## config.mk

```make
export PLATFORM = asap7
export DESIGN_NAME = decodificador_comp2_serial
export DESIGN_NICKNAME = d
export VERILOG_FILES = /design/src/rtl/decodificador_comp2_serial_pkg.sv /design/src/rtl/decodificador_comp2_serial_celda.sv /design/src/rtl/decodificador_comp2_serial.sv
export SDC_FILE = /design/constraint.sdc
export NUM_CORES = 1
export LEC_CHECK = 0
export ABC_CLOCK_PERIOD_IN_PS = 223
export BUFFER_PORTS_ARGS = -buffer_cell BUFx2_ASAP7_75t_R
export CELL_PAD_IN_SITES_DETAIL_PLACEMENT = 1
export CELL_PAD_IN_SITES_GLOBAL_PLACEMENT = 1
export CORE_ASPECT_RATIO = 1.5
export CORE_MARGIN = 2
export CORE_UTILIZATION = 45
export CORNER = TC
export CTS_CLUSTER_SIZE = 16
export DETAILED_ROUTE_END_ITERATION = 10
export MAX_ROUTING_LAYER = M5
export PLACE_DENSITY_LB_ADDON = 0.2
export SLEW_MARGIN = 30
export SYNTH_ARGS = -nofsm -noshare
export SYNTH_HDL_FRONTEND = slang
export SYNTH_SLANG_ARGS = --single-unit
```

## constraint.sdc

```tcl
# times in ps, capacitances in fF
create_clock -name clk -period 223 [get_ports clk]
set_input_delay 11.15 -clock clk [delete_from_list [all_inputs] [get_ports clk]]
set_output_delay 11.15 -clock clk [all_outputs]
set_load 5 [all_outputs]
```

## src/rtl/decodificador_comp2_serial_pkg.sv

```systemverilog
// Shared definitions for the serial two's-complement decoder.
//   N_DEFAULT : default word width
//   state_t   : FSM state encodings (ST_IDLE=0, ST_SHIFT=1, ST_DONE=2),
//               kept stable so other benches of the negator can reuse them.
package decodificador_comp2_serial_pkg;

  localparam int N_DEFAULT = 8;

  typedef enum logic [1:0] {
    ST_IDLE  = 2'd0,
    ST_SHIFT = 2'd1,
    ST_DONE  = 2'd2
  } state_t;

endpackage

```

## src/rtl/decodificador_comp2_serial_celda.sv

```systemverilog
// One bit-slice of the serial two's-complement-to-magnitude conversion.
// Negative words are converted by copying bits up to and including the
// first 1 (from the LSB), then inverting all following bits (== ~X+1).
// Ports:
//   x_i          : current input bit (LSB first)
//   signo        : 1 when the word being decoded is negative
//   seen_one     : a 1 has already been seen in a lower bit
//   out_bit      : magnitude bit for this position
//   seen_one_nxt : updated seen_one flag for the next bit
module celda_comp2_serial (
  input  logic x_i,
  input  logic signo,
  input  logic seen_one,
  output logic out_bit,
  output logic seen_one_nxt
);

  assign out_bit      = x_i ^ (signo & seen_one);
  assign seen_one_nxt = seen_one | x_i;

endmodule

```

## src/rtl/decodificador_comp2_serial.sv

```systemverilog
// Bit-serial decoder: N-bit two's-complement word -> sign + unsigned magnitude.
// One bit per clock, LSB first; one word in flight at a time.
// Ports:
//   clk, rst            : clock (rising edge), asynchronous active-high reset
//   in_valid, in_ready  : input handshake (in_ready high only in IDLE)
//   X                   : two's-complement word, sampled on acceptance only
//   out_valid, out_ready: output handshake (results held while stalled)
//   signo               : 1 = negative input
//   magnitud            : |X|, N bits so that -2^(N-1) fits
//   es_minimo           : input was the most negative value -2^(N-1)
module decodificador_comp2_serial
  import decodificador_comp2_serial_pkg::*;
#(
  parameter int N = N_DEFAULT
) (
  input  logic         clk,
  input  logic         rst,
  input  logic         in_valid,
  output logic         in_ready,
  input  logic [N-1:0] X,
  output logic         out_valid,
  input  logic         out_ready,
  output logic         signo,
  output logic [N-1:0] magnitud,
  output logic         es_minimo
);

  localparam int CW = $clog2(N);
  localparam logic [CW-1:0] CNT_LAST = CW'(N - 1);

  state_t        state, state_nxt;
  logic [N-1:0]  shreg;
  logic [CW-1:0] cnt;
  logic          seen_one;
  logic          out_bit;
  logic          seen_one_nxt;

  celda_comp2_serial u_celda (
    .x_i          (shreg[0]),
    .signo        (signo),
    .seen_one     (seen_one),
    .out_bit      (out_bit),
    .seen_one_nxt (seen_one_nxt)
  );

  always_ff @(posedge clk or posedge rst) begin
    if (rst) state <= ST_IDLE;
    else     state <= state_nxt;
  end

  always_comb begin
    state_nxt = state;
    in_ready  = 1'b0;
    out_valid = 1'b0;
    case (state)
      ST_IDLE: begin
        in_ready = 1'b1;
        if (in_valid) state_nxt = ST_SHIFT;
      end
      ST_SHIFT: begin
        if (cnt == CNT_LAST) state_nxt = ST_DONE;
      end
      ST_DONE: begin
        out_valid = 1'b1;
        if (out_ready) state_nxt = ST_IDLE;
      end
      default: state_nxt = ST_IDLE;
    endcase
  end

  // Datapath: latch on acceptance, then one serial bit per SHIFT cycle.
  // Magnitude fills from the MSB side so after N shifts bit 0 sits at LSB.
  always_ff @(posedge clk or posedge rst) begin
    if (rst) begin
      shreg     <= '0;
      cnt       <= '0;
      seen_one  <= 1'b0;
      signo     <= 1'b0;
      magnitud  <= '0;
      es_minimo <= 1'b0;
    end else begin
      case (state)
        ST_IDLE: begin
          if (in_valid) begin
            shreg     <= X;
            signo     <= X[N-1];
            es_minimo <= X[N-1] & ~(|X[N-2:0]);
            cnt       <= '0;
            seen_one  <= 1'b0;
          end
        end
        ST_SHIFT: begin
          shreg    <= shreg >> 1;
          magnitud <= {out_bit, magnitud[N-1:1]};
          seen_one <= seen_one_nxt;
          cnt      <= cnt + CW'(1);
        end
        default: ;
      endcase
    end
  end

endmodule

```

# Yosys cells after proc, flatten, opt, wreduce, memory -nomap -nowiden
# Index checks and enable logic that the tools add are counted.
# word_totals
reg_bits,24
output_inout_bits,12
# classes
eq_ne,6
reduce_logical,6
mux,12
n_bitwise,5
addsub,1
# op_table
operator,n
one-hot mux 8 bit (2 select lines),1
2-to-1 mux 8 bit,1
OR reduction 7 bit,1
2-to-1 mux 2 bit,3
"inequality test 2 bit, second input constant",3
one-hot mux 2 bit (3 select lines),1
one-hot mux 3 bit (2 select lines),1
AND reduction 2 bit,2
"adder 3 x 1 -> 3 bit, second input constant",1
"equality test 3 bit, second input constant",1
2-to-1 mux 1 bit,3
2-to-1 mux 3 bit,1
AND reduction 3 bit,1
AND 1 bit,2
"equality test 2 x 1 -> 1 bit, second input constant",1
"equality test 2 bit, second input constant",1
zero test 2 bit,1
one-hot mux 1 bit (2 select lines),1
nonzero test 2 bit,1
inverter 1 bit,1
bitwise OR 1 bit,1
XOR 1 bit,1

# Depth between registers and ports, before layout
# Gate-level depths: netlist (run 1).
# depth
depth_word,3
ltp_mapped,4
depth_no_buf,3

# By module
# Synthesis (run 1) repeated with hierarchy kept, for this count alone.
# unflattened
cells_unflattened,125
area_unflattened_um2,18.750
# modules_own_cells
module,seq_area_each_um2,n_inst,cells_each,area_each_um2
decodificador_comp2_serial,9.098,1,122,18.312
celda_comp2_serial,0.000,1,3,0.437

# Worst setup path before layout (run 1)
# Ideal clock, no wire load.
# synth_path
kind,reg-to-reg
start,register state[0]
end,register state[1]
path_stages_with_launch,5
period_less_slack_ps,196.4
path_buffers,1
path_slack_ps,26.6
t_arrival_ps,170.7
path_cell_list,DFFASRHQNx1 > INVx5 > BUFx3 > OR3x1 > OAI21x1
# synth_via
elab_chain_cells,3
word_cells_on_any_way,8
cone_classes,eq/ne: 5; mux: 1; reduce/logical: 2
# synth_lines
item,line,source
from (decl),decodificador_comp2_serial.sv:31,"state_t state, state_nxt;"
from (signal assigned),decodificador_comp2_serial.sv:48,else state <= state_nxt;
equality test 2 x 1 -> 1 bit (tied with other cells),decodificador_comp2_serial.sv:55,case (state)
inequality test 2 bit (no source line),--,
AND reduction 3 bit (no source line),--,
# Several ways; a longest one is shown, not always the timed one.
# A chain may end at the register's enable or synchronous reset.

# Worst setup path in the final report (run 1)
# layout_path
start,register state[1]
end,register es_minimo
# layout_via
elab_chain_cells,2
# layout_lines
item,line,source
zero test 2 bit,decodificador_comp2_serial.sv:82,case (state)
AND reduction 2 bit (no source line),--,
to (signal assigned),decodificador_comp2_serial.sv:87,es_minimo <= X[N-1] & ~(|X[N-2:0]);
to (decl),decodificador_comp2_serial.sv:25,output logic es_minimo
# Every way passes these cells.

==> summary.md, run 1 <==
| Metric | Value |
|---|---|
| Status | finished clean |
| Initial drt markers | 20 |
| Initial core utilization | 0.474 |
| Peak ir drop on the vdd network | 9800 uV |
| Cells taking the most area after synthesis | DFFASRHQNx1_ASAP7_75t_R, AO21x1_ASAP7_75t_R, INVx1_ASAP7_75t_R, AND3x1_ASAP7_75t_R, AO22x2_ASAP7_75t_R |
| NumNets Final | 196 |
| M4 track demand over resource | 0.0135 |
| Clock tree root buffer cell | BUFx2_ASAP7_75t_R |
| # clock sinks | 24 |
| Leading register cell type out of synthesis | DFFASRHQNx1_ASAP7_75t_R |
| Routed Wire Length | 410 um |
| Unrepaired setup endpoints after global routing | no |
| CP arrival | 247 ps |
| Element type at the critical path end | flip-flop |
| CTS clk-pin slew, worst paths | 39 ps |
| Number of placed I/O pins | 24 |
| Ratio of cells with drive above 1 in the final layout | 0.368 |
| CTS tree | built |
| Max-Cap Viols | 0 |
| Via count of the first global-routing pass | 1,337 |
| Die boundary width | 9.22 um |
| Leading cell types in the layout, fill and taps excluded | BUFx2_ASAP7_75t_R, DFFASRHQNx1_ASAP7_75t_R, TIEHIx1_ASAP7_75t_R, INVx1_ASAP7_75t_R, AO21x1_ASAP7_75t_R |
| Pwr Total | 649 uW |
| Filler cell count | 294 |
| Height of the chip | 11.8 um |
| Routing usage on M2 | 0.0760 |
| DRC violation count after routing | 0 |
| Max Fanout on Critical Path | 8 |
| Minimum period implied by the final worst setup slack | 217 ps |
| Post-synthesis cell area | 18.4 sq um |
| Via-to-Cell Ratio | 5.48 |
| P per Cell Area | 27,700 nW/um^2 |
| Total core area | 38.8 sq um |
| Post-Place Cell Area | 22.1 sq um |
| Portion of synthesized cell area occupied by the leading cell type | 0.495 |
| Final setup violation count | 0 |
| Setup total negative slack | 0 ps |
| Data required time at the worst endpoint | 253 ps |
| Library cells used by synthesis | 31 |
| Final critical-path share of the clock period | 0.974 |
| R2R setup slack | 6 ps |
| Flops & latches, synth | 24 |
| M3 global-route usage | 0.102 |
| Max Slew Vio Count | 0 |
| Detailed Place HPWL | 316 um |
| Area of all placed cells without fillers | 23.4 sq um |
| Relative slew slack | 0.775 |
| Most common cell after layout, fill and taps aside | BUFx2_ASAP7_75t_R |
| First-pass GRT wire length | 620 um |
| Post-DR wirelength/cell | 1.72 um |
| Async SR Flop Fraction | 1.00 |
| Worst Max-Slew Pin Slew | 71.9 ps |
| Pin count of the biggest net entering global routing | 25 |
| Number of placement rows | 28 |
| Grt total ovfl | 0 |
| Cell leakage power | 15.9 nW |
| Number of antenna repair diodes | 0 |
| Element type at the critical path start | flip-flop |
| Final weighted congestion in routability-driven placement | 0.539 |
| Buffers on Ports | 23 |
| Number of antenna-violating nets in the routed design | 0 |
| Yosys warns | 1 |
| DRT Pass-1 Iters | 2 |
| Worst skew pair latency | 49 ps |
| DIE AREA | 109 sq um |
| Share of synthesized area occupied by flip-flops and latches | 0.495 |
| Mapped Avg Cell Area | 0.148 sq um |
| Most congested layer reported by global routing | M3 |
| Vias after detailed routing | 1,304 |
| Final hold violation count | 0 |
| Number of H-tree levels | 1 |
| Largest area contributor in the synthesized netlist | DFFASRHQNx1_ASAP7_75t_R |
| Skew final | 4.41 ps |
| Critical path class | reg2reg |
| All-Layer GR Usage | 0.0577 |
| Synthesized instance count | 124 |
| Min-Delay Path Class | in2async |
| Area added between synthesis and finish | 27.5% |
| Achievable frequency | 4.60 GHz |
| Number of buffers created by CTS | 3 |
| CTS Buffer Depth | 2 |
## kinds of logic after synthesis
group	after synthesis	synth area share
compound gates	40	0.240
buf+inv	32	0.119
flops	24	0.495
other cells	1	0.00238
simple gates	27	0.144
## metrics by stage
stage	cells	setup slack (ps)	util	hold WS, ps
after floorplan	147	26.6	-	21.2
after global placement	224	6.73	0.570	38.1
after detailed placement	224	1.28	0.570	38.4
after CTS	236	1.25	0.597	0.0505
after global routing	238	2.02	0.605	1.64
final	238	5.76	0.605	1.34
## cells in the mapped netlist (all sizes together) (2+ instances only)
cell type	number
BUF	7
AO22	7
OR2	2
OR3	4
OAI21	4
AO21	16
OR4	2
AND2	2
NAND2	2
OA21	8
AND3	11
INV	25
DFFASRHQN	24
## what timing repair did
| item | CTS | global route |
|---|---|---|
| setup endpoints to repair | 10 | 2 |
| hold endpoints to repair | 28 | 2 |
| setup buffers | 3 | 0 |
| resized for setup | 3 | 6 |
| hold buffers | 6 | 2 |
## path summary, 6_finish.rpt
check	from	endpoint	depth (start not counted)
max in group asynchronous	rst	shreg[0]	4
worst max register to register	state[1]	es_minimo	5
min in group clk	X[0]	es_minimo	4
worst max-delay path	state[1]	es_minimo	5
worst min-delay path	rst	shreg[6]	4
worst min register to register	es_minimo	es_minimo	1
## state kept, by name, summed over array words and instances, names as in the netlist
| signal | cells |
|---|---|
| state | 2 |
| shreg | 8 |
| magnitud | 8 |
| cnt | 3 |
| signo | 1 |
| es_minimo | 1 |
| seen_one | 1 |
## cell type report
class	instances	area [sq um]	area share
multi-input combinational	67	7.06	0.301
timing repair buffer	39	3.22	0.137
inverter	25	1.17	0.0498
tap	56	1.63	0.0697
sequential	24	9.10	0.388
tie	24	1.05	0.0448
clock buffer	3	0.219	0.00933
## critical path, stage by stage, from the launching register on
cell	delay [ps]
DFFASRHQNx1_ASAP7_75t_R	74
BUFx6f_ASAP7_75t_R	24
BUFx4f_ASAP7_75t_R	24
NAND3x1_ASAP7_75t_R	15
OR5x1_ASAP7_75t_R	50
OAI21x1_ASAP7_75t_R	11
## routing by layer
metal | vias up | wire [um]
M1 | 508 | -
M2 | 716 | 130
M3 | 59 | 222
M4 | 21 | 26
M5 | 0 | 30
M6 | 0 | 0
M7 | - | 0
## where the power goes
part           total, mW  leakage [nW]  internal, mW  switching [mW]
Sequential         0.231          4.14         0.198          0.0328
Clock             0.0511         0.205        0.0141          0.0370
Combinational      0.367          11.5         0.172           0.195
Total              0.649          15.9         0.384           0.265
No activity file was read; power rests on OpenSTA's default activity.
==> run 2: changes to the inputs <==
BUFFER_PORTS_ARGS = unset   (was -buffer_cell BUFx2_ASAP7_75t_R)
CORE_UTILIZATION = 49   (was 45)
DONT_BUFFER_PORTS = 1   (was unset)
==> run 2 against run 1 <==
Against the previous run: the flow now finishes with violations (hold timing); worst hold slack worse by 3.6 ps; design area is 4.3% lower; cell count fell by 5.9%; largest cell class unchanged; sequential share of layout area up 1.7 points.
==> summary.md, run 2 (synthesized netlist as in run 1, its figures left out) <==
| Metric | Value |
|---|---|
| Status | finished with violations |
| Violations in the final reports | hold timing |
| Area added between synthesis and finish | 22.0% |
| Max-Cap Viols | 0 |
| Startpoint of the tightest hold check path | X[2] |
| Number of antenna repair diodes | 0 |
| Ratio of cells with drive above 1 in the final layout | 0.318 |
| Element type at the critical path start | flip-flop |
| Relative slew slack | 0.380 |
| Relative contribution of the clock network to total power | 0.080 |
| Element type at the critical path end | output pin |
| Via-to-Cell Ratio | 5.86 |
| Worst r2r src | state[0] |
| Final setup violation count | 0 |
| Die boundary width | 9.00 um |
| Proportion of power drawn by combinational gates | 0.557 |
| Post-Place Cell Area | 20.6 sq um |
| Ordered cell list for the critical path | BUFx6f, BUFx6f, AND2x4, BUFx3 |
| Highest signal layer in the routed design | M5 |
| CP max stage delay | 67 ps |
| Grt total ovfl | 0 |
| Most frequent cell on the critical path | BUFx6f_ASAP7_75t_R |
| DIE AREA | 104 sq um |
| Number of buffers created by CTS | 3 |
| Clock tree root buffer cell | BUFx2_ASAP7_75t_R |
| Detailed Place HPWL | 291 um |
| Pwr Total | 632 uW |
| Switching Power | 261 uW |
| Initial drt markers | 71 |
| Via count of the first global-routing pass | 1,286 |
| Routed length on M3 | 218 um |
| Height of the chip | 11.5 um |
| Worst Max-Slew Pin Slew | 198 ps |
| NumNets Final | 184 |
| Area of all placed cells without fillers | 22.4 sq um |
| Buffers on Ports | 0 |
| Data required time at the worst endpoint | 212 ps |
| Final hold violation count | 1 |
| PostCTS Resize Cnt | 0 |
| CTS tree | built |
| # clock sinks | 24 |
| Cell family with most CP delay | buffers and inverters |
| Number of placed I/O pins | 24 |
| DRT Pass-1 Iters | 3 |
| First-pass GRT wire length | 642 um |
| Initial core utilization | 0.513 |
| Vias after detailed routing | 1,312 |
| Worst hold margin | -2.24 ps |
| Setup total negative slack | 0 ps |
| Critical path class | reg2out |
| Final critical-path share of the clock period | 0.982 |
| Internal power consumption | 371 uW |
| Sw Ratio | 0.412 |
| Total M4 wirelength after detailed routing | 33 um |
| Skew final | 4.75 ps |
| Number of antenna-violating nets in the routed design | 0 |
| Number of H-tree levels | 1 |
| Total core area | 35.8 sq um |
| Min-Delay Path Class | in2reg |
| Buf+Inv Stages, Crit Path | 3 |
| Minimum period implied by the final worst setup slack | 219 ps |
| Worst setup path startpoint | state[0] |
| P per Cell Area | 28,200 nW/um^2 |
| Number of placement rows | 27 |
| Worst skew pair latency | 50 ps |
| Fraction of power consumed by sequential logic | 0.363 |
| Post-DR wirelength/cell | 1.88 um |
| Peak ir drop on the vdd network | 8920 uV |
| Cell leakage power | 14.9 nW |
| Max Slew Vio Count | 0 |
| DRC violation count after routing | 0 |
| CP max-delay cell | DFFASRHQNx1_ASAP7_75t_R |
| Final weighted congestion in routability-driven placement | 0.580 |
| Routed M2 length | 134 um |
| CTS clk-pin slew, worst paths | 40 ps |
| Routed Wire Length | 421 um |
| CTS Buffer Depth | 2 |
| All-Layer GR Usage | 0.0626 |
| CP arrival | 208 ps |
| Largest registers | magnitud x8, shreg x8, cnt x3 |
| Max Fanout on Critical Path | 8 |
| Achievable frequency | 4.57 GHz |
| Pin count of the biggest net entering global routing | 25 |
| Leading cell types in the layout, fill and taps excluded | INVx1_ASAP7_75t_R, DFFASRHQNx1_ASAP7_75t_R, TIEHIx1_ASAP7_75t_R, BUFx2_ASAP7_75t_R, AO21x1_ASAP7_75t_R |
-- run 2: per-layer routing --
layer | GRT usage | vias to the layer above
M7 | - | -
M6 | - | 0
M5 | 0.0261 | 0
M4 | 0.0177 | 26
M3 | 0.101 | 70
M2 | 0.0881 | 732
M1 | - | 484
-- run 2: worst register-to-register path, stage delays in order (launching register included) --
cell and delay, ps:
DFFASRHQNx1_ASAP7_75t_R 66, BUFx6f_ASAP7_75t_R 24, BUFx6f_ASAP7_75t_R 21, NAND3x1_ASAP7_75t_R 14, OR5x1_ASAP7_75t_R 49, OAI21x1_ASAP7_75t_R 10
BUFx2_ASAP7_75t_R 20
-- run 2: metrics by stage --
step | cells | setup WS [ps] | util
after global placement | 200 | 7.93 | 0.574
after global routing | 224 | -3.01 | 0.626
final | 224 | 4.10 | 0.626
after floorplan | 147 | 26.6 | -
after CTS | 220 | 1.30 | 0.617
after detailed placement | 200 | -4.90 | 0.574
-- run 2: path summary, 6_finish.rpt --
check / end / depth (start not counted) / slack, ps
min in group asynchronous: shreg[5] / 2 / 3
hold / removal: es_minimo / 4 / -2
hold reg to reg: seen_one / 1 / 64
max in group asynchronous: state[1] / 2 / 184
setup reg to reg: es_minimo / 6 / 8
setup / recovery: in_ready / 4 / 4
-- run 2: layout make-up --
type                       count  area (sq um)
fill                         282          13.4
tie                           24          1.05
clock buffer                   3         0.219
timing repair buffer          27          2.29
tap                           54          1.57
inverter                      25          1.15
sequential                    24          9.10
multi-input combinational     67          7.06
-- run 2: power groups by stage --
stage               Combinational [mW]  Clock (mW)  Sequential [mW]
floorplan                        0.306           0            0.234
global placement                 0.320           0            0.237
detailed placement               0.327           0            0.239
CTS                              0.347      0.0500            0.229
global route                     0.368      0.0540            0.232
finish                           0.352      0.0507            0.229
-- run 2: what timing repair did --
item | 4_1_cts | 5_1_grt
hold endpoints to repair | 40 | 0
setup endpoints to repair | 3 | 3
hold buffers | 16 | 0
pin swaps | 0 | 1
cloned | 0 | 1
setup buffers | 1 | 3
==> run 3: changes to the inputs <==
ABC_CLOCK_PERIOD_IN_PS = 260   (was 223)
CORE_UTILIZATION = 53   (was 49)
clock period = 260 ps   (was 223 ps; I/O delays follow)
==> run 3 against run 2 <==
Against the previous run: the run now ends clean; worst hold slack better by 4.1 ps; clock power up 17%; global-route usage up 0.24 points; core utilization up 3.3 points; clock skew up 2.5 ps; sequential share of layout area up 0.83 points; largest cell class unchanged; highest routed layer unchanged.
==> summary.md, run 3 (synthesized netlist as in run 1, its figures left out) <==
| Metric | Value |
|---|---|
| Height of the chip | 11.2 um |
| CTS tree | built |
| Detailed Place HPWL | 284 um |
| Element type at the critical path start | flip-flop |
| Inst Count DP | 194 |
| DIE AREA | 98.8 sq um |
| Buf+Inv Stages, Crit Path | 3 |
| Status | finished clean |
| Minimum period implied by the final worst setup slack | 248 ps |
| Grt total ovfl | 0 |
| Pwr Total | 542 uW |
| Number of placed I/O pins | 24 |
| Number of placement rows | 26 |
| Total core area | 33.4 sq um |
| Max-Cap Viols | 0 |
| Routed length on M3 | 228 um |
| Number of standard cells in the final layout excluding fillers | 218 |
| Number of buffers created by CTS | 3 |
| Most frequent cell on the critical path | BUFx2_ASAP7_75t_R |
| Max Slew Vio Count | 0 |
| Final critical-path share of the clock period | 0.954 |
| Setup total negative slack | 0 ps |
| Data required time at the worst endpoint | 298 ps |
| Max Fanout on Critical Path | 22 |
| # clock sinks | 24 |
| DRC violation count after routing | 0 |
| Fraction of power consumed by sequential logic | 0.371 |
| Ratio of cells with drive above 1 in the final layout | 0.301 |
| Clock tree root buffer cell | BUFx2_ASAP7_75t_R |
| CP arrival | 286 ps |
| Internal power consumption | 317 uW |
| Switching Power | 224 uW |
| CTS clk-pin slew, worst paths | 45 ps |
| Initial core utilization | 0.551 |
| Sw Ratio | 0.414 |
| Via count of the first global-routing pass | 1,234 |
| Number of H-tree levels | 1 |
| Pin count of the biggest net entering global routing | 25 |
| Critical path class | reg2reg |
| Worst skew pair latency | 52 ps |
| Total M4 wirelength after detailed routing | 33 um |
| Die boundary width | 8.81 um |
| CP max stage delay | 80 ps |
| Area added between synthesis and finish | 19.6% |
| Final setup violation count | 0 |
| Skew final | 7.26 ps |
| Number of antenna-violating nets in the routed design | 0 |
| Routed Wire Length | 418 um |
| DRT Pass-1 Iters | 2 |
| Via-to-Cell Ratio | 6.01 |
| Achievable frequency | 4.03 GHz |
| Final weighted congestion in routability-driven placement | 0.596 |
| CTS Buffer Depth | 2 |
| All-Layer GR Usage | 0.0650 |
| Cell leakage power | 14.0 nW |
| CP max-delay cell | DFFASRHQNx1_ASAP7_75t_R |
| Min-Delay Path Class | in2async |
| Final hold violation count | 0 |
| P per Cell Area | 24,600 nW/um^2 |
| Proportion of power drawn by combinational gates | 0.520 |
| Number of antenna repair diodes | 0 |
| Leading cell types in the layout, fill and taps excluded | INVx1_ASAP7_75t_R, DFFASRHQNx1_ASAP7_75t_R, TIEHIx1_ASAP7_75t_R, BUFx2_ASAP7_75t_R, AO21x1_ASAP7_75t_R |
| Cell family with most CP delay | flip-flops |
| Worst hold margin | 1.83 ps |
| First-pass GRT wire length | 616 um |
| Worst Max-Slew Pin Slew | 199 ps |
| Routed M2 length | 124 um |
| Post-DR wirelength/cell | 1.92 um |
| Unrepaired setup endpoints after global routing | no |
| Relative contribution of the clock network to total power | 0.109 |
| Element type at the critical path end | flip-flop |
| Buffers on Ports | 0 |
| Peak ir drop on the vdd network | 7330 uV |
| Largest registers | magnitud x8, shreg x8, cnt x3 |
| Initial drt markers | 62 |
| NumNets Final | 179 |
| Relative slew slack | 0.379 |
| Ordered cell list for the critical path | BUFx6f, NAND3x1, OR5x1, BUFx2, OAI21x1, BUFx2 |
| Vias after detailed routing | 1,311 |
run 3: layout make-up:
| class | count | area [sq um] |
|---|---|---|
| Multi-Input combinational cell | 67 | 7.06 |
| Fill cell | 257 | 11.4 |
| Inverter | 25 | 1.15 |
| Tap cell | 52 | 1.52 |
| Clock buffer | 4 | 0.394 |
| Timing Repair Buffer | 22 | 1.72 |
| Sequential cell | 24 | 9.10 |
| Tie cell | 24 | 1.05 |
run 3: timing repair:
item                                    4_1_cts  5_1_grt
hold buffers                                 17        1
gates resized for setup                       0        0
endpoints found under the setup margin        0        1
setup buffers                                 0        2
hold endpoints to repair                     40        1
run 3: metrics by stage:
stage | setup WS, ps | utilization | instance area [sq um]
after floorplan | 63.6 | - | 19.4
after global placement | 30.1 | 0.603 | 20.1
after detailed placement | 22.8 | 0.603 | 20.1
after CTS | 6.55 | 0.652 | 21.7
after global routing | 8.98 | 0.659 | 22.0
final | 12.0 | 0.659 | 22.0
run 3: final timing paths:
check                      depth (start not counted)   endpoint  slack (ps)     start
min in group clk                                   4   shreg[2]           5      X[2]
hold / removal                                     2   shreg[4]           2       rst
setup reg to reg                                   6  es_minimo          12  state[1]
hold reg to reg                                    1   seen_one          64  seen_one
max in group asynchronous                          2   seen_one         219       rst
setup / recovery                                   6  es_minimo          12  state[1]
run 3: worst register-to-register path, stage by stage (launching register included):
cell and delay, ps:
DFFASRHQNx1_ASAP7_75t_R 80, BUFx6f_ASAP7_75t_R 36, NAND3x1_ASAP7_75t_R 22, OR5x1_ASAP7_75t_R 48, BUFx2_ASAP7_75t_R 23, OAI21x1_ASAP7_75t_R 7, BUFx2_ASAP7_75t_R 20
run 3: per-layer routing:
layer,GRT usage,share of wire
M6,-,0
M2,0.0857,0.30
M4,0.0177,0.079
M5,0.0286,0.074
M3,0.110,0.55
M7,-,0
run 3: power groups by stage:
stage | Sequential [mW] | Combinational (mW) | Clock (mW)
global route | 0.203 | 0.293 | 0.0620
CTS | 0.204 | 0.270 | 0.0570
detailed placement | 0.208 | 0.263 | 0
global placement | 0.206 | 0.258 | 0
floorplan | 0.201 | 0.263 | 0
finish | 0.201 | 0.282 | 0.0592
